[src/rtl/pds_pkg.sv]
`default_nettype none
// ============================================================================
// Module      : pds_pkg
// Description : Shared definitions for the PDS power-allocation engine:
//               port count default, priority type, FSM state encoding and
//               power-bus width.
// Revision    : 1.0 - initial release
// ============================================================================
package pds_pkg;

   localparam int NUM_PORTS = 4;
   localparam int PWR_W     = 8;

   typedef logic [1:0] prio_t;

   typedef enum logic [1:0] {
      IDLE   = 2'd0,
      EVAL   = 2'd1,
      COMMIT = 2'd2
   } pds_state_e;

endpackage
`default_nettype wire

[src/rtl/pds_stagger_seq.sv]
`default_nettype none
// ============================================================================
// Module      : pds_stagger_seq
// Description : Staggered turn-on sequencer. Holds the mask of granted ports
//               still waiting to power up and releases them lowest index
//               first: one at commit, then one every STAGGER_CYC cycles.
// Revision    : 1.0 - initial release
// ============================================================================
module pds_stagger_seq
   import pds_pkg::*;
#(
   parameter int numPorts    = NUM_PORTS,
   parameter int STAGGER_CYC = 8
)(
   input  logic                clk,
   input  logic                rst,
   input  logic                commit,
   input  logic [numPorts-1:0] new_mask,
   input  logic [numPorts-1:0] off,
   input  logic                ports_off,
   output logic [numPorts-1:0] release_mask,
   output logic                pending
);

   localparam int CNT_W = $clog2(STAGGER_CYC + 1);
   localparam logic [CNT_W-1:0] C_RELOAD = CNT_W'(STAGGER_CYC);
   localparam logic [CNT_W-1:0] C_ONE    = CNT_W'(1);

   logic [numPorts-1:0] r_pend;
   logic [CNT_W-1:0]    r_cnt;
   logic [numPorts-1:0] w_live;
   logic [numPorts-1:0] w_first_new;
   logic [numPorts-1:0] w_first_live;

   // Isolate the lowest set bit of the new grants and of the live pending set
   always_comb begin
      w_live       = r_pend & ~off;
      w_first_new  = new_mask & (~new_mask + 1'b1);
      w_first_live = w_live & (~w_live + 1'b1);
      release_mask = '0;
      if (commit) begin
         release_mask = w_first_new;
      end else if (r_cnt == C_ONE) begin
         release_mask = w_first_live;
      end
   end

   assign pending = |r_pend;

   // Pending mask and inter-release countdown; a new commit replaces the mask
   always_ff @(posedge clk or posedge rst) begin
      if (rst) begin
         r_pend <= '0;
         r_cnt  <= '0;
      end else if (ports_off) begin
         r_pend <= '0;
         r_cnt  <= '0;
      end else if (commit) begin
         r_pend <= new_mask & ~w_first_new;
         r_cnt  <= C_RELOAD;
      end else begin
         r_pend <= w_live & ~release_mask;
         if (w_live != '0) begin
            r_cnt <= (r_cnt == C_ONE) ? C_RELOAD : r_cnt - 1'b1;
         end
      end
   end

endmodule
`default_nettype wire

[src/rtl/pds_port_alloc.sv]
`default_nettype none
// ============================================================================
// Module      : pds_port_alloc
// Description : PDS power-allocation engine. Snapshots port controls, walks
//               every (priority level, port) slot once per pass granting
//               power while the budget allows, then commits the result to
//               the per-port on vector. Optional staggered turn-on is built
//               when the macro PDS_STAGGER_EN is defined.
// Revision    : 1.0 - initial release
// ============================================================================
module pds_port_alloc
   import pds_pkg::*;
#(
   parameter int numPorts    = NUM_PORTS,
   parameter int PORT_PWR    = 15,
   parameter int STAGGER_CYC = 8
)(
   input  logic                  clk,
   input  logic                  rst,
   input  logic [numPorts-1:0]   det,
   input  logic [numPorts-1:0]   off,
   input  logic [2*numPorts-1:0] prio,
   input  logic [PWR_W-1:0]      pwr_bdj,
   input  logic                  ports_off,
   output logic [numPorts-1:0]   on,
   output logic [PWR_W-1:0]      pwr_used,
   output logic                  busy
);

   localparam int P_W = (numPorts > 1) ? $clog2(numPorts) : 1;
   localparam logic [P_W-1:0]   C_P_LAST  = P_W'(numPorts - 1);
   localparam logic [PWR_W:0]   C_PWR_INC = (PWR_W + 1)'(PORT_PWR);

   pds_state_e r_state;
   pds_state_e w_state_nxt;
   logic       w_capture;
   logic       w_commit;

   logic                  r_snap_vld;
   logic [numPorts-1:0]   r_snap_det;
   logic [numPorts-1:0]   r_snap_off;
   logic [2*numPorts-1:0] r_snap_prio;
   logic [PWR_W-1:0]      r_snap_pwr;

   logic [numPorts-1:0] r_grant;
   logic [PWR_W-1:0]    r_alloc;
   prio_t               r_lvl;
   logic [P_W-1:0]      r_p;

   logic                w_change;
   prio_t               w_sel_prio;
   logic                w_sel_det;
   logic                w_sel_off;
   logic                w_elig;
   logic [PWR_W:0]      w_sum;
   logic                w_fits;
   logic                w_last_slot;
   logic [numPorts-1:0] w_on_commit;
   logic [numPorts-1:0] w_on_hold;

   assign w_change = !r_snap_vld || (det != r_snap_det) || (off != r_snap_off) ||
                     (prio != r_snap_prio) || (pwr_bdj != r_snap_pwr);

   // Select the snapshot fields of the port addressed by the slot pointer
   always_comb begin
      w_sel_prio = '0;
      w_sel_det  = 1'b0;
      w_sel_off  = 1'b0;
      for (int i = 0; i < numPorts; i++) begin
         if (r_p == P_W'(i)) begin
            w_sel_prio = r_snap_prio[2*i +: 2];
            w_sel_det  = r_snap_det[i];
            w_sel_off  = r_snap_off[i];
         end
      end
   end

   // Budget test is one bit wider than the power bus so the sum cannot wrap
   assign w_elig      = (w_sel_prio == r_lvl) && w_sel_det && !w_sel_off;
   assign w_sum       = {1'b0, r_alloc} + C_PWR_INC;
   assign w_fits      = (w_sum <= {1'b0, r_snap_pwr});
   assign w_last_slot = (r_lvl == 2'd0) && (r_p == C_P_LAST);

   // FSM state register
   always_ff @(posedge clk or posedge rst) begin
      if (rst) begin
         r_state <= IDLE;
      end else begin
         r_state <= w_state_nxt;
      end
   end

   // Next-state logic; global shutdown overrides every transition
   always_comb begin
      w_state_nxt = r_state;
      w_capture   = 1'b0;
      case (r_state)
         IDLE: begin
            if (w_change) begin
               w_state_nxt = EVAL;
               w_capture   = 1'b1;
            end
         end
         EVAL: begin
            if (w_last_slot) begin
               w_state_nxt = COMMIT;
            end
         end
         COMMIT: begin
            if (w_change) begin
               w_state_nxt = EVAL;
               w_capture   = 1'b1;
            end else begin
               w_state_nxt = IDLE;
            end
         end
         default: w_state_nxt = IDLE;
      endcase
      if (ports_off) begin
         w_state_nxt = IDLE;
         w_capture   = 1'b0;
      end
   end

   assign w_commit = (r_state == COMMIT) && !ports_off;

   // Snapshot capture and the one-slot-per-cycle allocator walk
   always_ff @(posedge clk or posedge rst) begin
      if (rst) begin
         r_snap_vld  <= 1'b0;
         r_snap_det  <= '0;
         r_snap_off  <= '0;
         r_snap_prio <= '0;
         r_snap_pwr  <= '0;
         r_grant     <= '0;
         r_alloc     <= '0;
         r_lvl       <= 2'd3;
         r_p         <= '0;
      end else if (ports_off) begin
         r_snap_vld <= 1'b0;
      end else if (w_capture) begin
         r_snap_vld  <= 1'b1;
         r_snap_det  <= det;
         r_snap_off  <= off;
         r_snap_prio <= prio;
         r_snap_pwr  <= pwr_bdj;
         r_grant     <= '0;
         r_alloc     <= '0;
         r_lvl       <= 2'd3;
         r_p         <= '0;
      end else if (r_state == EVAL) begin
         if (w_elig && w_fits) begin
            r_grant[r_p] <= 1'b1;
            r_alloc      <= w_sum[PWR_W-1:0];
         end
         if (r_p == C_P_LAST) begin
            r_p   <= '0;
            r_lvl <= r_lvl - 2'd1;
         end else begin
            r_p <= r_p + 1'b1;
         end
      end
   end

`ifdef PDS_STAGGER_EN
   logic [numPorts-1:0] w_new;
   logic [numPorts-1:0] w_rel;
   logic                w_pend;

   // Ports granted this pass that are not yet powered go through the sequencer
   assign w_new = r_grant & ~on & ~off;

   pds_stagger_seq #(
      .numPorts    (numPorts),
      .STAGGER_CYC (STAGGER_CYC)
   ) u_stagger (
      .clk          (clk),
      .rst          (rst),
      .commit       (w_commit),
      .new_mask     (w_new),
      .off          (off),
      .ports_off    (ports_off),
      .release_mask (w_rel),
      .pending      (w_pend)
   );

   assign w_on_commit = (on & r_grant & ~off) | w_rel;
   assign w_on_hold   = (on | w_rel) & ~off;
   assign busy        = (r_state != IDLE) || w_pend;
`else
   // STAGGER_CYC only matters when the sequencer is built
   logic [31:0] w_unused_stagger_cyc;
   assign w_unused_stagger_cyc = STAGGER_CYC;

   assign w_on_commit = r_grant & ~off;
   assign w_on_hold   = on & ~off;
   assign busy        = (r_state != IDLE);
`endif

   // Output register: shutdown first, then commit, else apply per-port off
   always_ff @(posedge clk or posedge rst) begin
      if (rst) begin
         on       <= '0;
         pwr_used <= '0;
      end else if (ports_off) begin
         on       <= '0;
         pwr_used <= '0;
      end else if (w_commit) begin
         on       <= w_on_commit;
         pwr_used <= r_alloc;
      end else begin
         on <= w_on_hold;
      end
   end

endmodule
`default_nettype wire

[config.mk]
export PLATFORM = ihp-sg13g2
export DESIGN_NAME = pds_port_alloc
export DESIGN_NICKNAME = d
export VERILOG_FILES = /design/src/rtl/pds_pkg.sv /design/src/rtl/pds_stagger_seq.sv /design/src/rtl/pds_port_alloc.sv
export SDC_FILE = /design/constraint.sdc
export NUM_CORES = 1
export LEC_CHECK = 0
export BUFFER_PORTS_ARGS = -buffer_cell sg13g2_buf_2
export CAP_MARGIN = 10
export CORE_ASPECT_RATIO = 0.7
export CORE_UTILIZATION = 30
export CTS_CLUSTER_DIAMETER = 120
export CTS_CLUSTER_SIZE = 7
export DETAILED_ROUTE_END_ITERATION = 16
export GPL_TIMING_DRIVEN = 0
export SLEW_MARGIN = 20
export SYNTH_ARGS = -nofsm -noshare
export SYNTH_HDL_FRONTEND = slang
export SYNTH_SLANG_ARGS = --single-unit
[constraint.sdc]
create_clock -name clk -period 1.9 [get_ports clk]
set_input_delay 0.095 -clock clk [delete_from_list [all_inputs] [get_ports clk]]
set_output_delay 0.095 -clock clk [all_outputs]
set_load 0.05 [all_outputs]
After elaboration in Yosys (flattened, before gate mapping) --
Index checks and enable logic that the tools add are counted.
Storage, ports and cells: register bits 55, latch bits 0, bits in writable memories 0, bits in read-only memories 0, input bits 27, output and inout bits 13, logic and storage cells 103, memories 0
Operators by class: add/subtract/negate cells 3, multipliers 0, div/mod/pow operators 0, order comparisons 3, equality and inequality tests 12, shift-type cells 0, multiplexer cells 40, bitwise operators 5, reduce and logical (&&, ||, !) cells 28
Operators by type and width (number):
- 8-bit two-way mux | 5
- 2-bit two-way mux | 13
- 4-bit two-way mux | 5
- 8-bit != test | 2
- 1-bit two-way mux | 15
- 2-bit nonzero test | 6
- 8-bit by 4-bit adder with 9-bit output, second input constant | 1
- 9-bit by 8-bit <= comparator with 1-bit output | 1
- 4-bit AND | 2
- 4-bit != test | 2
- 2-bit equality test, second input constant | 3
- 1-bit logical AND | 6
- 2-bit logical NOT | 3
- 3-bit != test, second input constant | 2
- 2-bit one-hot mux with 3 select lines | 1
- 2-bit AND reduction | 3
- 3-bit AND reduction | 2
- 2-bit by 1-bit equality test with 1-bit output, second input constant | 2
- 1-bit logical OR | 4
- 4-bit inverter | 1
- 4-bit bitwise OR | 1
- 1-bit logical NOT | 3
- 2-bit by 3-bit less-than comparator with 1-bit output, second input constant | 1
- 2-bit by 1-bit adder with 2-bit output, second input constant | 1
- 6 further kinds | 6

Depth between registers and ports, before layout --
Gate-level depths: netlist (run 1).
depth after elaboration 12, gate-level depth with buffers 10, gate-level depth less buffers 7

Worst setup path after synthesis (run 1) --
No wires, ideal clock.
path type reg-to-reg, start point register r_alloc[2], end point register r_alloc[0], library setup time 0.129 ns, arrival 1.303 ns, data required time 1.771 ns, setup slack 0.468 ns, stages on the path, launching flop included 9, path buffers 1, period minus slack after synthesis 1.432 ns, path through dfrbpq_1 buf_16 nor4_2 nor2_1 a221oi_1 and3_1 a21oi_2 o21ai_1 o21ai_1
Between the ends: cells in the longest elaborated chain, start to end 5
RTL lines:
- from (decl) | RTL line pds_port_alloc.sv:46 | logic [PWR_W-1:0] r_alloc;
- from (signal assigned) | RTL line pds_port_alloc.sv:154 | r_alloc <= w_sum[PWR_W-1:0];
- 8-bit by 4-bit adder with 9-bit output | RTL line pds_port_alloc.sv:80 | assign w_sum = {1'b0, r_alloc} + C_PWR_INC;
- 9-bit by 8-bit <= comparator with 1-bit output | RTL line pds_port_alloc.sv:81 | assign w_fits = (w_sum <= {1'b0, r_snap_pwr});
- 1-bit logical AND | RTL line pds_port_alloc.sv:152 | if (w_elig && w_fits) begin
- 2-bit nonzero test (no source line)
- 3-bit AND reduction (no source line)
Every way passes these cells. A chain may end at the register's enable or synchronous reset.

Worst setup path in the final report (run 1) --
start point register r_p[1], end point register r_alloc[1]
Between the ends: cells in the longest elaborated chain, start to end 11, elaborated cells on any way between the ends 23, classes of those cells eq/ne: 4; mux: 12; reduce/logical: 7
RTL lines:
- from (decl) | RTL line pds_port_alloc.sv:48 | logic [P_W-1:0] r_p;
- from (signal assigned) | RTL line pds_port_alloc.sv:160 | r_p <= r_p + 1'b1;
- 2-bit logical NOT | RTL line pds_port_alloc.sv:70 | if (r_p == P_W'(i)) begin
- 2-bit two-way mux (4 in a row) | RTL line pds_port_alloc.sv:70
- 2-bit equality test | RTL line pds_port_alloc.sv:79 | assign w_elig = (w_sel_prio == r_lvl) && w_sel_det && !w_sel_off;
- 1-bit logical AND | RTL line pds_port_alloc.sv:79
- 1-bit logical AND * | RTL line pds_port_alloc.sv:79
- 1-bit logical AND * | RTL line pds_port_alloc.sv:152
- 2-bit nonzero test (no source line) *
- 3-bit AND reduction (no source line) *
Every way passes the cells marked *; elsewhere a longest branch is shown, timed or not.

==> flow_summary.toml, run 1 <==
[route]
drtIter0Drc = 171
drt_pass1_iterations = 4
via_count = 2461
wl_per_cell_um = 29.4
vias_per_cell = 6.33
wl_um = 11400
ant_nets = 0
drc = 0

[floorplanning]
die_x_um = 197
taps = 0
die_area_mm2 = 0.0294
start_util_pct = 31.2
ios = 40
rows = 29
core_mm2 = 0.0177
die_h_um = 149

[cells_and_area]
area_delta_synth_final_pct = 14.5
drive_gt1_share_pct = 17.2
antennaDiodeCount = 0
fillers = 1132
nets = 417

[sta]
setup_violations = 0
fin_crit_sh_pct = 92.5
fin_skew_ns = 0.00411
rsz0062_at_grt = "false"
fanout_violations = 0
tightest_slew_ns = 0.268
slew_viol_final = 0
fmax_mhz = 569
slew-limit-headroom_pct = 89.3
tns_ns = 0
hold_violations = 0
period_needed_ns = 1.76
hold_slack_ns = 0.0786

[setup_path]
crit_path_max_fanout = 8
rr_worst_depth = 11
crit_slowest_cell = "buf_1"
crit_family = "buffers and inverters"
startpoint_type = "flop"
rr_startpoint = "r_p[1]"
path_cells = "buf_1 -> buf_2 -> buf_2 -> mux2_1 -> nor4_1 -> o21ai_1 -> buf_1 -> buf_1 -> nor3_1 -> o21ai_1 -> o21ai_1"
cp.required_ns = 1.94
worstPathArrival_ns = 1.80
endpoint_kind = "flop"
slowest_delay_ns = 0.18
worst-path-buf-inv = 5
r2r_slack_ns = 0.14
critical_path_class = "flop to flop"
timing.rr.end = "r_alloc[1]"

[clock_tree]
cts_tree = "built"
root_buffer = "buf_8"
clk_pin_slew_ns = 0.03
cts_buffers = 9
cts.sinks = 55
cts_htree_levels = 3
clock_latency_ns = 0.17
cts_buffer_depth = 2

[power_and_ir_drop]
p_per_area_mw_per_mm2 = 503
p_seq_share_pct = 58.2
power_switching_uw = 708
internal-power_mw = 2.48
max-vdd-ir-drop_mv = 5.12
combPwrFrac_pct = 22.3
switching_share_pct = 22.2
leakagePower_nw = 744
power_frac_clock_pct = 19.4

[yosys]
yosysTopAreaCell = "dfrbpq_1"
syn_inst = 310
synth_area_mm2 = 0.00554
netlist.area_leader.share_pct = 48.6
synthTopCellsByArea = "dfrbpq_1 49%, mux2_1 9.2%, xnor2_1 7.6%"
synth_flop_cell = "dfrbpq_1"
synth-seq-area-share_pct = 48.6
yosysWarningCount = 1
syn_nets = 337
synthDistinctLibCells = 35
ys_seq_elements = 55
avgSynthCellArea_um2 = 17.9

[global_route]
grt_pass1_wl_um = 18000
gr-total-overflow = 0
antenna_found_initial = 0
grt_max_degree = 9
grt_pass1_vias = 2630
grt_use_total_pct = 5.43

[place]
finalWeightedCongestion = 0.484
io_buffers = 39
hpwl_um = 9300

[min_path]
hold_start = "off[3]"
hold_depth = 2
min_to = "on[3]"
hp-class = "input pin to flop"

[flow_run]
max_cap_viol_count = 0

[status]
status = "complete, no violations"
## worst max path at each step
stage / from / endpoint / slack, ns / cells after the start
2_1_floorplan: r_alloc[2] / r_alloc[0] / 0.47 / 8
4_1_cts: r_alloc[2] / r_alloc[1] / 0.01 / 11
6_report: r_p[1] / r_alloc[1] / 0.14 / 11
3_5_place_dp: r_alloc[2] / r_alloc[7] / -0.12 / 9
5_1_grt: r_p[1] / r_alloc[1] / 0.01 / 11
3_3_place_gp: r_alloc[2] / r_alloc[7] / 0.16 / 8
## flip-flops by register name, summed over array words and instances, names as in the netlist
signal	flops
r_alloc	8
pwr_used	8
r_p	2
r_grant	4
r_lvl	2
r_snap_off	4
r_snap_pwr	8
r_snap_vld	1
r_snap_det	4
r_state	2
on	4
r_snap_prio	8
## cell type report
| cell class | instances | area [um^2] | area share (%) |
|---|---|---|---|
| Buffer | 15 | 198 | 3.12 |
| Multi-Input combinational cell | 226 | 2570 | 40.6 |
| Sequential cell | 55 | 2690 | 42.5 |
| Clock buffer | 9 | 212 | 3.35 |
| Inverter | 14 | 78.0 | 1.23 |
| Timing Repair Buffer | 69 | 582 | 9.18 |
| Clock inverter | 1 | 5.44 | 0.0858 |
## power groups by stage
stage	registers [mW]	clock network [mW]	logic, mW
floorplan	1.84	0	0.513
global placement	1.87	0	0.633
detailed placement	1.87	0	0.675
CTS	1.86	0.630	0.679
global route	1.88	0.672	0.783
finish	1.86	0.620	0.714
## synthesized netlist by cell type (2+ instances only)
cell type	count
buf_4	2
dfrbpq_1	55
buf_1	8
a21oi_1	8
nand3_1	15
nand2b_1	11
nor3_1	15
nand3b_1	6
or2_1	2
xnor2_1	29
nand4_1	7
buf_8	2
xor2_1	4
nor4_1	4
inv_1	13
a22oi_1	4
a221oi_1	2
a21o_1	6
and3_1	5
nand2_1	20
o21ai_1	32
buf_2	2
nor2_1	15
and2_1	2
nor2b_1	4
mux2_1	28
## cells in the final DEF (no fill, tap or decap), drive strengths merged
master / synthesis / routed
mux2: 29 / 29
nand2b: 12 / 12
nand4: 7 / 7
or3: 1 / 1
inv: 14 / 15
and4: 1 / 1
nor2: 15 / 15
a21oi: 9 / 9
or2: 2 / 2
nand3: 15 / 15
a21o: 6 / 6
or4: 1 / 1
and2: 2 / 2
a221oi: 2 / 2
nor4: 5 / 5
o21ai: 32 / 32
xnor2: 29 / 29
nand2: 20 / 20
xor2: 4 / 4
dfrbpq: 55 / 55
nor3: 15 / 15
buf: 15 / 93
a22oi: 4 / 4
nand3b: 6 / 6
nor2b: 4 / 4
and3: 5 / 5
## layer usage
metal / up-vias / global-route usage, % / wire length [um] / share of wire [%]
Metal1: 1287 / - / - / -
Metal2: 1105 / 11.8 / 5150 / 45
Metal3: 67 / 10.0 / 5910 / 52
Metal4: 2 / 0.0773 / 364 / 3.2
Metal5: - / 0 / 9 / 0.079
## stage by stage
stage | instances | area (um^2) | total power, mW | setup WS (ns) | utilization [%]
after floorplan | 310 | 5540 | 2.36 | 0.468 | -
after global placement | 349 | 5890 | 2.50 | 0.160 | 33.2
after detailed placement | 371 | 6050 | 2.55 | -0.124 | 34.1
after CTS | 383 | 6290 | 3.17 | 0.0126 | 35.5
after global routing | 389 | 6340 | 3.33 | 0.0145 | 35.8
final | 389 | 6340 | 3.19 | 0.143 | 35.8
## logic make-up (layout without fill, tap and decap cells)
logic type / after synthesis / count (layout) / synth area share (%)
flops: 55 / 55 / 48.6
simple gates: 111 / 111 / 18.7
buf+inv: 29 / 108 / 4.98
xor+xnor: 33 / 33 / 8.65
mux: 29 / 29 / 9.53
compound gates: 53 / 53 / 9.50
## what timing repair did
action                     CTS  global route
setup buffers                2             6
resized for setup            0             5
setup endpoints to repair    7            20
pin swaps                    1             3
gates cloned                 0             0
hold buffers                 0             0
## worst register-to-register path, stage by stage, from the launching register on
cell      delay (ns)
dfrbpq_1        0.17
buf_1           0.18
buf_2           0.14
buf_2           0.13
mux2_1          0.18
nor4_1          0.15
o21ai_1         0.15
buf_1           0.12
buf_1           0.15
nor3_1          0.12
o21ai_1         0.09
o21ai_1         0.05
Power figures use the tool's default switching activity.
==> run 2, diff against run 1 <==
Settings changed: CORE_UTILIZATION 30 to 58, PLACE_DENSITY set to 0.81, SYNTH_HIERARCHICAL set to 1.
==> flow_summary.toml, run 2 <==
[sta]
hold_violations = 0
tightest_slew_ns = 0.259
hold_slack_ns = 0.0280
fin_skew_ns = 0.00708
fmax_mhz = 563
fin_ws_ns = 0.122
slew-limit-headroom_pct = 89.7
setup_violations = 0
fanout_violations = 0
fin_crit_sh_pct = 93.6
slew_viol_final = 0
rsz0062_at_grt = "false"
period_needed_ns = 1.78

[yosys]
ys_seq_elements = 55
netlist.area_leader.share_pct = 48.6
synth-seq-area-share_pct = 48.6
synthDistinctLibCells = 35
synth_flop_cell = "dfrbpq_1"
yosysMostFrequentCell = "dfrbpq_1"
yosysWarningCount = 3
synthTopCellsByCount = "55 x dfrbpq_1, 32 x o21ai_1, 29 x xnor2_1"
syn_inst = 310
synth_area_mm2 = 0.00554
synthTopCellsByArea = "dfrbpq_1 49%, mux2_1 9.2%, xnor2_1 7.6%"
yosysTopAreaCell = "dfrbpq_1"
syn_nets = 337
avgSynthCellArea_um2 = 17.9

[place]
post-place-ws_ns = -0.111
placedCellCount = 369
placed_area_mm2 = 0.00604
finalWeightedCongestion = 0.493
hpwl_um = 8100
io_buffers = 39

[route]
via_count = 2484
drc = 0
ant_nets = 0
vias_per_cell = 6.39
drtIter0Drc = 121
wl_um = 10600
wl_per_cell_um = 27.2
drt_pass1_iterations = 4

[floorplanning]
taps = 0
start_util_pct = 60.1
rows = 21
ios = 40
die_area_mm2 = 0.0177
core_mm2 = 0.00922
die_h_um = 117
die_x_um = 152

[global_route]
grt_max_degree = 9
antenna_found_initial = 0
gr-total-overflow = 0
grt_pass1_wl_um = 16800
grt_pass1_vias = 2552
grt_use_total_pct = 8.38

[clock_tree]
cts_buffers = 9
cts_buffer_depth = 2
clock_latency_ns = 0.24
root_buffer = "buf_4"
clk_pin_slew_ns = 0.05
cts_tree = "built"
cts_htree_levels = 3
cts.sinks = 55

[setup_path]
endpoint_kind = "flop"
crit_path_max_fanout = 8
startpoint_type = "flop"
critical_path_class = "flop to flop"
worstPathArrival_ns = 1.88
cp.required_ns = 2.01

[power_and_ir_drop]
power_switching_uw = 680
p_per_area_mw_per_mm2 = 471
internal-power_mw = 2.31
switching_share_pct = 22.8
power.total_mw = 2.99
power_frac_clock_pct = 14.1
combPwrFrac_pct = 23.5
max-vdd-ir-drop_mv = 3.62
leakagePower_nw = 220
p_seq_share_pct = 62.4

[cells_and_area]
fillers = 432
antennaDiodeCount = 0
nets = 417
drive_gt1_share_pct = 17.5
area_delta_synth_final_pct = 14.4
final_cell_mix = "55 x dfrbpq_1, 45 x buf_2, 32 x o21ai_1"
final_common_cell = "dfrbpq_1"
design_area_mm2 = 0.00634
fin_cells = 389

[status]
status = "complete, no violations"

[min_path]
hp-class = "input pin to flop"

[flow_run]
max_cap_viol_count = 0
## run 2: cell types whose count changed in the layout (fill, tap and decap cells not counted)
cell and change:
buf_4 +9, buf_8 -8, dlygate4sd3_1 +5, buf_1 -4
buf_2 -2, nor3_1 -1, nor3_2 +1, nor4_1 -1
nor4_2 +1
## run 2: stage by stage
| step | TNS, ns | util [%] |
|---|---|---|
| 3_3_place_gp | 0 | 63.9 |
| 5_1_grt | 0 | 68.8 |
| 6_report | 0 | 68.8 |
| 3_5_place_dp | -0.587 | 65.5 |
| 4_1_cts | 0 | 67.8 |
| 2_1_floorplan | 0 | - |
## run 2: cells by family (layout without fill, tap and decap cells)
kind of cell              after synthesis  in the layout  synth area share (%)
AOI/OAI and AO/OA                      53             53                  9.50
xor gates and xnor gates               33             33                  8.65
buffers and inverters                  29            108                  4.98
DFF                                    55             55                  48.6
muxes                                  29             29                  9.53
and+or+nand+nor                       111            111                  18.7
## run 2: final timing paths
check / startpoint / end / slack [ns] / depth (start not counted)
worst max-delay path: r_alloc[2] / r_grant[3] / 0.12 / 11
worst min-delay path: pwr_bdj[3] / r_snap_pwr[3] / 0.03 / 3
worst max register to register: r_alloc[2] / r_grant[3] / 0.12 / 11
worst min register to register: pwr_used[6] / pwr_used[6] / 0.29 / 2
max in group asynchronous: rst / r_grant[1] / 1.21 / 4
min in group asynchronous: rst / r_snap_pwr[3] / 0.31 / 3
## run 2: what timing repair did
| item | CTS | global route |
|---|---|---|
| setup buffers | 2 | 4 |
| endpoints found under the hold margin | 2 | 2 |
| resized for setup | 0 | 6 |
| endpoints found under the setup margin | 7 | 19 |
| hold buffers | 3 | 2 |
| pin swaps | 2 | 1 |
## run 2: layer usage
layer	track usage, %	share of wire (%)	wire length (um)	vias up
Metal5	0	0.95	101	-
Metal4	0	3.0	320	8
Metal3	14.0	47	4960	52
Metal2	20.3	49	5210	1142
Metal1	-	-	-	1282
## run 2: critical path, cell delays in order, from the launching register on
cell      delay, ns
dfrbpq_1       0.22
buf_16         0.09
buf_1          0.15
nor4_2         0.16
buf_2          0.14
nor2_1         0.06
a221oi_1       0.22
and3_1         0.20
a21o_1         0.11
buf_4          0.11
nand2b_2       0.09
o21ai_1        0.10
## run 2: final cells by class
class | instances | area, um^2 | area share (%)
flip-flops and latches | 55 | 2690 | 42.5
clock buffers | 9 | 131 | 2.06
multi-input cells | 226 | 2590 | 40.9
clock inverters | 1 | 5.44 | 0.0859
inverters | 14 | 78.0 | 1.23
plain buffers | 14 | 191 | 3.01
repair buffers | 70 | 648 | 10.2
## run 2: power by group through the flow
stage | clock [mW] | sequential, mW | combinational, mW
after floorplan | 0 | 1.84 | 0.513
after global placement | 0 | 1.87 | 0.623
after detailed placement | 0 | 1.88 | 0.658
after CTS | 0.433 | 1.85 | 0.673
after global routing | 0.470 | 1.88 | 0.762
final | 0.422 | 1.86 | 0.702
